## config.mk

```make
export PLATFORM = asap7
export DESIGN_NAME = led_blink_arbiter
export DESIGN_NICKNAME = d
export VERILOG_FILES = /design/src/rtl/config_pkg.sv /design/src/rtl/bsg_counter_up_down.sv /design/src/rtl/led_arb_rr_pick.sv /design/src/rtl/led_blink_arbiter.sv
export SDC_FILE = /design/constraint.sdc
export NUM_CORES = 1
export LEC_CHECK = 0
export BUFFER_PORTS_ARGS = -buffer_cell BUFx3_ASAP7_75t_R
export CAP_MARGIN = 20
export CORE_AREA = 1 1 9.3 9.5
export CORNER = WC
export CTS_CLUSTER_DIAMETER = 8
export CTS_CLUSTER_SIZE = 24
export DETAILED_ROUTE_END_ITERATION = 7
export DIE_AREA = 0 0 10.3 10.5
export MAX_ROUTING_LAYER = M5
export PLACE_DENSITY = 0.72
export REMOVE_ABC_BUFFERS = 1
export SLEW_MARGIN = 20
export SYNTH_ARGS = -nofsm -noshare
export SYNTH_HDL_FRONTEND = slang
export SYNTH_SLANG_ARGS = --single-unit
```

## constraint.sdc

```tcl
# times in ps, capacitances in fF
create_clock -name clk_i -period 630 [get_ports clk_i]
set_input_delay 126 -clock clk_i [delete_from_list [all_inputs] [get_ports clk_i]]
set_output_delay 126 -clock clk_i [all_outputs]
set_load 1 [all_outputs]
```

## src/rtl/config_pkg.sv

```systemverilog
// config_pkg: shared types and defaults for the LED blink arbiter
//   led_arb_state_e    - arbiter FSM states (IDLE, SHOW, GAP)
//   DefaultPeriodWidth - default width of a requester half-period code
package config_pkg;
    typedef enum logic [1:0] {IDLE, SHOW, GAP} led_arb_state_e;
    localparam int unsigned DefaultPeriodWidth = 4;
endpackage

```

## src/rtl/bsg_counter_up_down.sv

```systemverilog
// bsg_counter_up_down: up/down counter with synchronous reset to init_val_p
//   clk_i   - clock
//   reset_i - synchronous reset, loads init_val_p
//   up_i    - amount added this cycle
//   down_i  - amount subtracted this cycle
//   count_o - current count
module bsg_counter_up_down #(
    parameter  int unsigned max_val_p  = 1,
    parameter  int unsigned init_val_p = 0,
    parameter  int unsigned max_step_p = 1,
    localparam int unsigned StepW      = $clog2(max_step_p + 1),
    localparam int unsigned CntW       = (max_val_p < 1) ? 1 : $clog2(max_val_p + 1)
) (
    input  logic             clk_i,
    input  logic             reset_i,
    input  logic [StepW-1:0] up_i,
    input  logic [StepW-1:0] down_i,
    output logic [CntW-1:0]  count_o
);
    logic [CntW-1:0] count_q;
    always_ff @(posedge clk_i)
        count_q <= reset_i ? CntW'(init_val_p) : count_q - CntW'(down_i) + CntW'(up_i);
    assign count_o = count_q;
endmodule

```

## src/rtl/led_arb_rr_pick.sv

```systemverilog
// led_arb_rr_pick: combinational next-winner search over the request vector
//   ptr_i - index of the previous winner; search starts one above it (absent in fixed-priority build)
//   req_i - request vector
//   gnt_o - one-hot winner, all zero when nothing is requested
//   idx_o - winner index, zero when nothing is requested
//   LED_ARB_FIXED_PRIO_EN defined: plain priority encoder, lowest index wins
module led_arb_rr_pick
    import config_pkg::*;
#(
    parameter  int unsigned NumReq = 4,
    localparam int unsigned IdxW   = $clog2(NumReq)
) (
`ifndef LED_ARB_FIXED_PRIO_EN
    input  logic [IdxW-1:0]   ptr_i,
`endif
    input  logic [NumReq-1:0] req_i,
    output logic [NumReq-1:0] gnt_o,
    output logic [IdxW-1:0]   idx_o
);
`ifdef LED_ARB_FIXED_PRIO_EN
    always_comb begin
        idx_o = '0;
        for (int k = NumReq - 1; k >= 0; k--) idx_o = req_i[k] ? IdxW'(k) : idx_o;
    end
`else
    logic [IdxW-1:0] hi_idx, lo_idx;
    logic            hi_any;
    // requesters above the pointer win first; otherwise wrap to the lowest one at or below it
    always_comb begin
        hi_idx = '0;
        lo_idx = '0;
        hi_any = 1'b0;
        for (int k = NumReq - 1; k >= 0; k--) begin
            if (req_i[k] && IdxW'(k) > ptr_i) begin
                hi_idx = IdxW'(k);
                hi_any = 1'b1;
            end
            if (req_i[k] && IdxW'(k) <= ptr_i) lo_idx = IdxW'(k);
        end
        idx_o = hi_any ? hi_idx : lo_idx;
    end
`endif
    assign gnt_o = (|req_i) ? (NumReq'(1) << idx_o) : '0;
endmodule

```

## src/rtl/led_blink_arbiter.sv

```systemverilog
// led_blink_arbiter: time-shares one status LED between requesters, each blinking at its own rate
//   clk_i    - system clock
//   rst_ni   - asynchronous active-low reset
//   req_i    - level request per requester
//   period_i - half-period in ticks per requester, 0 = solid on
//   gnt_o    - one-hot current owner, zero when nobody owns the LED
//   led_o    - registered LED drive
//   tick_o   - one-cycle timebase pulse
//   LED_ARB_FIXED_PRIO_EN defined: fixed priority (lowest index wins), no round-robin pointer
module led_blink_arbiter
    import config_pkg::*;
#(
    parameter int unsigned NumReq        = 4,
    parameter int unsigned CyclesPerTick = 1_000_000,
    parameter int unsigned MinHoldTicks  = 8,
    parameter int unsigned PeriodWidth   = DefaultPeriodWidth
) (
    input  logic                              clk_i,
    input  logic                              rst_ni,
    input  logic [NumReq-1:0]                 req_i,
    input  logic [NumReq-1:0][PeriodWidth-1:0] period_i,
    output logic [NumReq-1:0]                 gnt_o,
    output logic                              led_o,
    output logic                              tick_o
);
    localparam int unsigned IdxW  = $clog2(NumReq);
    localparam int unsigned HoldW = $clog2(MinHoldTicks + 1);
    localparam int unsigned PresW = (CyclesPerTick > 1) ? $clog2(CyclesPerTick) : 1;

    if (NumReq < 2) begin : g_bad_num_req
        $error("led_blink_arbiter: NumReq must be at least 2");
    end
    if (CyclesPerTick < 1) begin : g_bad_cycles
        $error("led_blink_arbiter: CyclesPerTick must be at least 1");
    end
    if (MinHoldTicks < 1) begin : g_bad_hold
        $error("led_blink_arbiter: MinHoldTicks must be at least 1");
    end

    led_arb_state_e         state_q, state_d;
    logic [NumReq-1:0]      gnt_q, gnt_d, pick_gnt;
    logic [IdxW-1:0]        pick_idx;
    logic [PeriodWidth-1:0] period_q, period_d, phase_q, phase_d;
    logic [HoldW-1:0]       hold_q, hold_d;
    logic                   led_q, led_d;
    logic [PresW-1:0]       pres_cnt;
    logic                   tick, restart, toggle, owner_on, others, hold_done;

    // prescaler restarts on wrap and on every state change so each state starts a fresh tick period
    bsg_counter_up_down #(
        .max_val_p (CyclesPerTick - 1),
        .init_val_p(0),
        .max_step_p(1)
    ) u_pres (
        .clk_i  (clk_i),
        .reset_i(!rst_ni || restart),
        .up_i   (1'b1),
        .down_i (1'b0),
        .count_o(pres_cnt)
    );

    // gating with rst_ni keeps tick_o low during reset before the counter has seen a clock edge
    assign tick    = rst_ni && pres_cnt == PresW'(CyclesPerTick - 1);
    assign restart = tick || state_d != state_q;

`ifndef LED_ARB_FIXED_PRIO_EN
    logic [IdxW-1:0] ptr_q, ptr_d;
    assign ptr_d = (state_q == IDLE && |req_i) ? pick_idx : ptr_q;
    always_ff @(posedge clk_i or negedge rst_ni) begin
        if (!rst_ni) ptr_q <= IdxW'(NumReq - 1);
        else         ptr_q <= ptr_d;
    end
`endif

    led_arb_rr_pick #(.NumReq(NumReq)) u_pick (
`ifndef LED_ARB_FIXED_PRIO_EN
        .ptr_i(ptr_q),
`endif
        .req_i(req_i),
        .gnt_o(pick_gnt),
        .idx_o(pick_idx)
    );

    assign owner_on  = |(req_i & gnt_q);
    assign others    = |(req_i & ~gnt_q);
    // hold counts as done on the tick that carries it to saturation, so a SHOW lasts exactly MinHoldTicks ticks
    assign hold_done = hold_q == HoldW'(MinHoldTicks) || (tick && hold_q == HoldW'(MinHoldTicks - 1));
    assign toggle    = tick && period_q != '0 && phase_q == period_q - 1'b1;

    always_comb begin
        state_d  = state_q;
        gnt_d    = gnt_q;
        period_d = period_q;
        phase_d  = phase_q;
        hold_d   = hold_q;
        led_d    = 1'b0;
        case (state_q)
            IDLE: if (|req_i) begin
                state_d  = SHOW;
                gnt_d    = pick_gnt;
                period_d = period_i[pick_idx];
                phase_d  = '0;
                hold_d   = '0;
                led_d    = 1'b1;
            end
            SHOW: if (!owner_on || (hold_done && others)) begin
                state_d = GAP;
            end else begin
                led_d   = led_q ^ toggle;
                phase_d = toggle ? '0 : phase_q + PeriodWidth'(tick && period_q != '0);
                hold_d  = hold_q + HoldW'(tick && hold_q != HoldW'(MinHoldTicks));
            end
            GAP:     state_d = tick ? IDLE : GAP;
            default: state_d = IDLE;
        endcase
    end

    always_ff @(posedge clk_i or negedge rst_ni) begin
        if (!rst_ni) begin
            state_q  <= IDLE;
            gnt_q    <= '0;
            period_q <= '0;
            phase_q  <= '0;
            hold_q   <= '0;
            led_q    <= 1'b0;
        end else begin
            state_q  <= state_d;
            gnt_q    <= gnt_d;
            period_q <= period_d;
            phase_q  <= phase_d;
            hold_q   <= hold_d;
            led_q    <= led_d;
        end
    end

    assign gnt_o  = (state_q == SHOW) ? gnt_q : '0;
    assign led_o  = led_q;
    assign tick_o = tick;
endmodule

```

Yosys cells after proc, flatten, opt, wreduce, memory -nomap -nowiden
Index checks and enable logic that the tools add are counted.

storage, ports and cells
  register bits after elaboration = 41
  output and inout port bits = 6
  input bits = 22

cells by class
  bitwise logic cells = 4
  shift-type cells = 1
  order comparisons = 7
  equal/unequal tests = 10
  $add $sub $neg = 4
  reduce and logical (&&, ||, !) cells = 27
  muxes and demuxes = 27

operators by type and width
  kind                                                        number
  2-to-1 mux 4 bit                                            6
  2-to-1 mux 2 bit                                            11
  adder 20 x 1 -> 20 bit, second input constant               1
  == test 20 bit, second input constant                       1
  one-hot mux 4 bit (2 select lines)                          2
  logical AND 1 bit                                           13
  OR reduction 4 bit                                          3
  adder 4 x 1 -> 4 bit                                        2
  bitwise AND 4 bit                                           2
  binary-select mux 4 bit (select 2 bit)                      1
  one-hot mux 2 bit (3 select lines)                          1
  2-to-1 mux 1 bit                                            5
  == test 4 x 3 -> 1 bit, second input constant               1
  == test 4 bit                                               1
  == test 4 bit, second input constant                        1
  > comparator 2 bit, first input constant                    2
  less-or-equal comparator 2 bit, first input constant        2
  logical OR 1 bit                                            4
  != test 4 bit, second input constant                        1
  inverter 4 bit                                              1
  nonzero test 4 bit                                          1
  left shift 1 x 2 -> 4 bit, first input constant             1
  subtractor 4 x 1 -> 4 bit, second input constant            1
  less-than comparator 2 x 3 -> 1 bit, second input constant  1
  other kinds (14)                                            15

Logic depth before layout (Yosys ltp)
Gate-level depths: netlist (run 1).

  depth after elaboration = 11
  mapped depth = 9

Cells and area by module
A second synthesis (run 1) with hierarchy kept.

second synthesis, totals
  cells, all modules = 465
  area total of the unflattened synthesis = 55.943 um^2

by module, submodules not included
  module               cells each  area an instance (um^2)  instances
  bsg_counter_up_down  234         27.454                   1
  led_blink_arbiter    202         25.471                   1
  led_arb_rr_pick      29          3.018                    1

Worst setup path before layout (run 1)
Ideal clock, no wire load.

  path kind = register to register
  from = reg u_pres.count_q[0], in the netlist u_pres.count_o[0]
  to = reg u_pres.count_q[18], in the netlist u_pres.count_o[18]
  slack = 17.6 ps
  library setup time = 26.8 ps
  data required time = 603.2 ps
  cell stages (with the launch flop) = 9
  path buffers = 1
  data arrival time = 585.5 ps
  period minus slack after synthesis = 612.4 ps
  cells stage by stage = DFFHQNx1 OR5x2 OR5x2 OR4x2 OR3x1 OR3x1 NAND2x1 OA211x2 BUFx6f

on the way
  cells in the longest elaborated chain, start to end = 11
  elaborated cells on any way between the ends = 13
  classes of those cells = add/sub (1); eq/ne (2); mux (3); reduce/logical (7)

RTL lines
  element                             RTL line                   text
  start, declared                     bsg_counter_up_down.sv:20  logic [CntW-1:0] count_q;
  start signal, assigned              bsg_counter_up_down.sv:22  count_q <= reset_i ? CntW'(init_val_p) : count_q - CntW'(down_i) + CntW'(up_i);
  == test 20 bit                      led_blink_arbiter.sv:63    assign tick = rst_ni && pres_cnt == PresW'(CyclesPerTick - 1);
  logical AND 1 bit                   led_blink_arbiter.sv:63
  logical AND 1 bit                   led_blink_arbiter.sv:87    assign hold_done = hold_q == HoldW'(MinHoldTicks) || (tick && hold_q == HoldW'(MinHoldTicks - 1));
  logical OR 1 bit                    led_blink_arbiter.sv:87
  logical AND 1 bit                   led_blink_arbiter.sv:106   SHOW: if (!owner_on || (hold_done && others)) begin
  logical OR 1 bit                    led_blink_arbiter.sv:106
  2-to-1 mux 2 bit                    led_blink_arbiter.sv:106
  one-hot mux 2 bit (3 select lines)  led_blink_arbiter.sv:97    case (state_q)
  != test 2 bit                       led_blink_arbiter.sv:64    assign restart = tick || state_d != state_q;
  logical OR 1 bit                    led_blink_arbiter.sv:64
  logical OR 1 bit                    led_blink_arbiter.sv:56    .reset_i(!rst_ni || restart),

Parallel ways exist; a longest one is shown, timed or not.
A chain may end at the register's enable or synchronous reset.

Worst setup path in the final report (run 1)
  from = reg u_pres.count_q[4], in the netlist u_pres.count_o[4]
  to = reg u_pres.count_q[19], in the netlist u_pres.count_o[19]

Same word-level chain as after synthesis.

==> flow_metrics.env, run 1 <==
export IMPL_cp_slowest_stage_delay_ps=104
export IMPL_critPathTopFamily="simple AND/OR/NAND/NOR gates"
export IMPL_power_frac_seq_pct=37.9
export IMPL_grt_start_max_net_pins=22
export IMPL_core_um2=69.2
export IMPL_grt_pass1_wl_um=1020
export IMPL_clkPwrFrac_pct=12.6
export IMPL_synth_area_leaders="DFFASRHQNx1 22%, DFFHQNx1 16%, AO21x1 7.7%"
export IMPL_swShare_pct=39.4
export IMPL_status="finished, final reports clean"
export IMPL_ys_seq_area_share_pct=39.0
export IMPL_tightest_slew_ps=143
export IMPL_synthesis_area_um2=35.4
export IMPL_ir_worst_vdd_v=0.00145
export IMPL_skew_ps=9.48
export IMPL_cts_tree="done"
export IMPL_avgSynthCellArea_um2=0.133
export IMPL_finalMaxSlewViolations=0
export IMPL_synthToLayoutAreaGrowth_pct=15.4
export IMPL_cts_sinks=41
export IMPL_syn_inst=267
export IMPL_seq_area_um2=13.8
export IMPL_die_height_um=10.5
export IMPL_antenna_cells=0
export IMPL_viasPerCell=6.57
export IMPL_synth_xor_area_share_pct=3.17
export IMPL_vias=2511
export IMPL_drive_gt1_share_pct=29.4
export IMPL_maxSlewHeadroom_pct=55.2
export IMPL_crit_buf_inv=0
export IMPL_grt_pass1_vias=2393
export IMPL_totalWireLength_um=599
export IMPL_cts_made_buffers=5
export IMPL_synth_fa_ha_area_share_pct=0
export IMPL_wl_per_cell_um=1.57
export IMPL_ctsHoldBuffers=0
export IMPL_antenna_left=0
export IMPL_path_class="reg2reg"
export IMPL_endpoint_kind="flip-flop"
export IMPL_worst_path_max_fanout=5
export IMPL_rsz0062_at_grt="false"
export IMPL_finalSetupViolations=0
export IMPL_synthDistinctLibCells=36
export IMPL_synthSimpleGateAreaFrac_pct=29.7
export IMPL_synth_compound_area_share_pct=22.9
export IMPL_p_comb_share_pct=49.5
export IMPL_port_buffers=27
export IMPL_final_cell_mix="31 x AO21x1, 27 x BUFx3, 25 x AND3x1, 24 x NAND2x1, 22 x INVx1"
export IMPL_worstPathRequired_ps=691
export IMPL_post_route_period_util_pct=96.4
export IMPL_drt_pass1_iter_count=4
export IMPL_dp_hpwl_um=450
export IMPL_finalCriticalPeriod_ps=608
export IMPL_final_cell_area_um2=40.8
export IMPL_cp_slowest_cell="OR5x2"
export IMPL_tns_ps=0
export IMPL_clkTransAtPathRegs_ps=63
export IMPL_max_freq_ghz=1.65
export IMPL_drt_iter0_markers=70
export IMPL_fill_cells=422
export IMPL_final_common_cell="AO21x1"
export IMPL_track_usage_pct=9.04
export IMPL_place_gp_congestion=0.599
export IMPL_post_synth_top_area_cell="DFFASRHQNx1"
export IMPL_yosys_warnings=1
export IMPL_root_buffer="BUFx2"
export IMPL_cp_start_kind="flip-flop"
export IMPL_io_pins=28
export IMPL_clkLatencyLatePin_ps=82
export IMPL_multi_input_area_um2=19.7
export IMPL_drv_cap=0
export IMPL_synth_comb_area_leader="simple AND/OR/NAND/NOR gates"
export IMPL_synth_seq_cells=41
export IMPL_critPathArrivalTime_ps=668
export IMPL_p_leak_uw=0.431
export IMPL_die_area_um2=108
export IMPL_floorplan_initialDensity_pct=51.2
export IMPL_fp_dieW_um=10.3
export IMPL_p_sw_uw=92.5
export IMPL_hold_violations=0
export IMPL_drc=0
export IMPL_hold_path_class="in2async"
export IMPL_clockBufferDepth=2
export IMPL_dpl_cell_area_um2=40.0
export IMPL_grt_overflow=0
export IMPL_p_int_uw=142
export IMPL_nets=341
export IMPL_power_density_mw_per_mm2=5750
export IMPL_rows=31
export IMPL_path_cells="OR5x2, OR5x2, OR4x2, OR3x1, OR3x1, OAI21x1, AND3x2"
export IMPL_yosysTopAreaCellShare_pct=22.5
export IMPL_ctsHtreeMaxLevel=2
[Yosys cell counts, drive strengths merged]
| library cell | number |
|---|---|
| AO21 | 31 |
| AND4 | 7 |
| AO222 | 4 |
| XNOR2 | 6 |
| AO221 | 2 |
| OR5 | 2 |
| DFFHQN | 20 |
| AOI211 | 2 |
| NAND2 | 24 |
| DFFASRHQN | 21 |
| OR3 | 16 |
| OA211 | 5 |
| BUF | 10 |
| OAI21 | 7 |
| AO32 | 1 |
| NAND3 | 1 |
| AND2 | 14 |
| OR2 | 8 |
| NOR2 | 8 |
| XOR2 | 1 |
| AO22 | 4 |
| OA21 | 7 |
| OA22 | 1 |
| OR4 | 5 |
| AND3 | 26 |
| TIEHI | 1 |
| OAI22 | 3 |
| INV | 23 |
| AOI22 | 4 |
| NOR3 | 2 |
| AOI21 | 1 |
[cell type report]
cell class | count | area share [%]
Tap cell | 62 | 4.43
Tie cell | 21 | 2.25
Sequential cell | 41 | 33.8
Clock inverter | 2 | 0.429
Multi-Input combinational cell | 192 | 48.3
Clock buffer | 6 | 1.07
Timing Repair Buffer | 35 | 7.21
Inverter | 23 | 2.50
[final timing paths]
check	start	endpoint	depth (start not counted)	slack [ps]
max	u_pres.count_o[4]	u_pres.count_o[19]	7	22
min	rst_ni	gnt_q[0]	2	81
max reg2reg	u_pres.count_o[4]	u_pres.count_o[19]	7	22
min reg2reg	u_pres.count_o[17]	u_pres.count_o[17]	2	102
max in group asynchronous	rst_ni	ptr_q[0]	2	464
min in group clk_i	req_i[3]	gnt_q[3]	3	93
[flip-flops by register name (all words and copies together), names as in the netlist]
register	cells
ptr_q	2
u_pres.count_o	20
hold_q	4
state_q	2
period_q	4
phase_q	4
led_o	1
gnt_q	4
[kinds of logic after synthesis]
logic type,after synthesis
xor+xnor,7
flops,41
other cells,1
simple gates,113
compound gates,72
buf+inv,33
[per-stage QoR]
step	instances	utilization, %	power (uW)	worst slack (ps)	hold slack, ps
final	382	59.0	235	22.4	80.5
after global placement	371	57.8	206	46.9	97.1
after detailed placement	371	57.8	207	39.7	98.4
after floorplan	277	-	187	36.9	83.2
after CTS	382	59.0	235	1.48	82.6
after global routing	382	59.0	244	3.35	80.1
[routing by layer]
| layer | wire (um) | GRT usage, % |
|---|---|---|
| M4 | 39 | 1.76 |
| M7 | 0 | - |
| M2 | 256 | 16.6 |
| M3 | 287 | 13.6 |
| M6 | 0 | - |
| M5 | 16 | 1.87 |
[power by group through the flow]
stage,logic [uW],registers (uW),clock network [uW]
after global routing,122,90.2,31.9
final,116,89.0,29.5
after CTS,116,89.0,30.0
after global placement,115,91.0,0
after floorplan,96.8,89.7,0
after detailed placement,116,91.1,0
[repair_timing]
item | 4_1_cts | 5_1_grt
setup endpoints to repair | 1 | 1
setup buffers | 3 | 1
gates resized for setup | 1 | 0
No activity file was read; power rests on OpenSTA's default activity.
==> run 2: changes to the inputs <==
CORE_AREA = 1 1 9.6 9.8   (was 1 1 9.3 9.5)
DIE_AREA = 0 0 10.6 10.8   (was 0 0 10.3 10.5)
PLACE_DENSITY = 0.68   (was 0.72)
==> run 2 against run 1 <==
  * Sequential share of layout area up 0.073 points
  * Fmax fell by 0.70%
  * Critical path depth is the same
  * Routed wire length grew 1.3%
  * Largest cell class unchanged
  * Largest power group unchanged
==> flow_metrics.env, run 2 (synthesis gave the netlist of run 1 again) <==
export IMPL_nets=339
export IMPL_power_frac_seq_pct=37.8
export IMPL_totalWireLength_um=607
export IMPL_worstPathRequired_ps=692
export IMPL_finalWorstSetupSlack_ps=18.1
export IMPL_die_area_um2=114
export IMPL_final_core_util_pct=55.3
export IMPL_track_usage_pct=8.95
export IMPL_finalSetupViolations=0
export IMPL_ctsHtreeMaxLevel=2
export IMPL_vias=2506
export IMPL_max_freq_ghz=1.63
export IMPL_rsz0062_at_grt="false"
export IMPL_port_buffers=27
export IMPL_tns_ps=0
export IMPL_finalCriticalPeriod_ps=612
export IMPL_p_int_uw=142
export IMPL_dpl_worst_slack_ps=39.3
export IMPL_power_density_mw_per_mm2=5760
export IMPL_hold_path_class="in2async"
export IMPL_swShare_pct=39.5
export IMPL_maxSlewHeadroom_pct=54.4
export IMPL_place_gp_congestion=0.580
export IMPL_grt_pass1_wl_um=1020
export IMPL_tightest_slew_ps=146
export IMPL_fp_dieW_um=10.6
export IMPL_clkPwrFrac_pct=12.7
export IMPL_drive_gt1_share_pct=28.9
export IMPL_cp_slowest_stage_delay_ps=105
export IMPL_instances_no_fill=382
export IMPL_critPathTopFamily="simple AND/OR/NAND/NOR gates"
export IMPL_cp_start_kind="flip-flop"
export IMPL_clkTransAtPathRegs_ps=63
export IMPL_viasPerCell=6.56
export IMPL_dp_cells=373
export IMPL_clkLatencyLatePin_ps=83
export IMPL_crit_buf_inv=0
export IMPL_cts_sinks=41
export IMPL_path_cells="OR5x2, OR5x2, OR4x2, OR3x1, OR3x1, OAI21x1, AND3x2"
export IMPL_multi_input_area_um2=19.7
export IMPL_finalMaxSlewViolations=0
export IMPL_seq_area_um2=13.8
export IMPL_grt_start_max_net_pins=22
export IMPL_root_buffer="BUFx2"
export IMPL_clockBufferDepth=2
export IMPL_drv_cap=0
export IMPL_rows=32
export IMPL_fill_cells=416
export IMPL_skew_ps=9.54
export IMPL_antenna_cells=0
export IMPL_floorplan_initialDensity_pct=48.0
export IMPL_hold_ws_ps=82.1
export IMPL_endpoint_kind="flip-flop"
export IMPL_critPathArrivalTime_ps=674
export IMPL_drt_pass1_iter_count=3
export IMPL_worst_path_max_fanout=5
export IMPL_drt_iter0_markers=58
export IMPL_antenna_left=0
export IMPL_path_class="reg2reg"
export IMPL_grt_overflow=0
export IMPL_ctsHoldBuffers=0
export IMPL_cts_made_buffers=5
export IMPL_status="finished, final reports clean"
export IMPL_cp_slowest_cell="OR5x2"
export IMPL_dp_hpwl_um=458
export IMPL_hold_violations=0
export IMPL_core_um2=73.7
export IMPL_final_common_cell="AO21x1"
export IMPL_ir_worst_vdd_v=0.00146
export IMPL_grt_pass1_vias=2394
export IMPL_die_height_um=10.8
export IMPL_p_leak_uw=0.428
export IMPL_io_pins=28
export IMPL_cts_tree="done"
export IMPL_synthToLayoutAreaGrowth_pct=15.1
export IMPL_post_route_period_util_pct=97.1
export IMPL_largest_reg_flops=20
export IMPL_drc=0
export IMPL_wl_per_cell_um=1.59
export IMPL_final_cell_mix="31 x AO21x1, 27 x BUFx3, 25 x AND3x1, 24 x NAND2x1, 22 x INVx1"
export IMPL_p_sw_uw=92.7
export IMPL_p_comb_share_pct=49.5
[run 2: changes by cell type in the layout (fill, tap and decap cells not counted), sizes merged]
cell | before | now
BUF | 41 | 39
[run 2: final cells by class]
class                           instances  share of cell area (%)
Clock buffer                            6                    1.07
Tap cell                               64                    4.58
Inverter                               23                    2.51
Clock inverter                          2                   0.429
Sequential cell                        41                    33.9
Timing Repair Buffer                   33                    6.87
Multi-Input combinational cell        192                    48.4
Tie cell                               21                    2.25
[run 2: power by group through the flow]
stage	combinational [uW]	clock (uW)	sequential [uW]
2_1_floorplan	96.8	0	89.7
3_3_place_gp	115	0	91.0
3_5_place_dp	116	0	91.1
4_1_cts	117	30.7	89.0
5_1_grt	123	32.5	90.1
6_report	116	29.7	88.8
[run 2: stage by stage]
stage / cell area [um^2] / total power, uW
after global placement: 40.0 / 207
after CTS: 40.7 / 236
final: 40.7 / 235
after floorplan: 35.4 / 187
after detailed placement: 40.0 / 207
after global routing: 40.7 / 246
[run 2: path summary, 6_finish.rpt]
check | slack (ps) | endpoint | start | cells past startpoint
setup / recovery | 18 | u_pres.count_o[19] | u_pres.count_o[4] | 7
hold / removal | 82 | hold_q[0] | rst_ni | 2
setup reg to reg | 18 | u_pres.count_o[19] | u_pres.count_o[4] | 7
hold reg to reg | 96 | u_pres.count_o[4] | u_pres.count_o[4] | 2
max in group asynchronous | 464 | ptr_q[1] | rst_ni | 2
min in group clk_i | 92 | gnt_q[3] | req_i[3] | 3
[run 2: timing repair]
action | 4_1_cts | 5_1_grt
setup endpoints to repair | 1 | 0
gates resized for setup | 1 | 0
setup buffers | 2 | 0
[run 2: metal layers]
layer  up-vias  GRT usage, %  routed length [um]
M4          18          1.93                  30
M7           -             -                   0
M5           0          1.85                  18
M1        1029             -                   -
M3          77          13.4                 286
M2        1382          16.3                 271
M6           0             -                   0
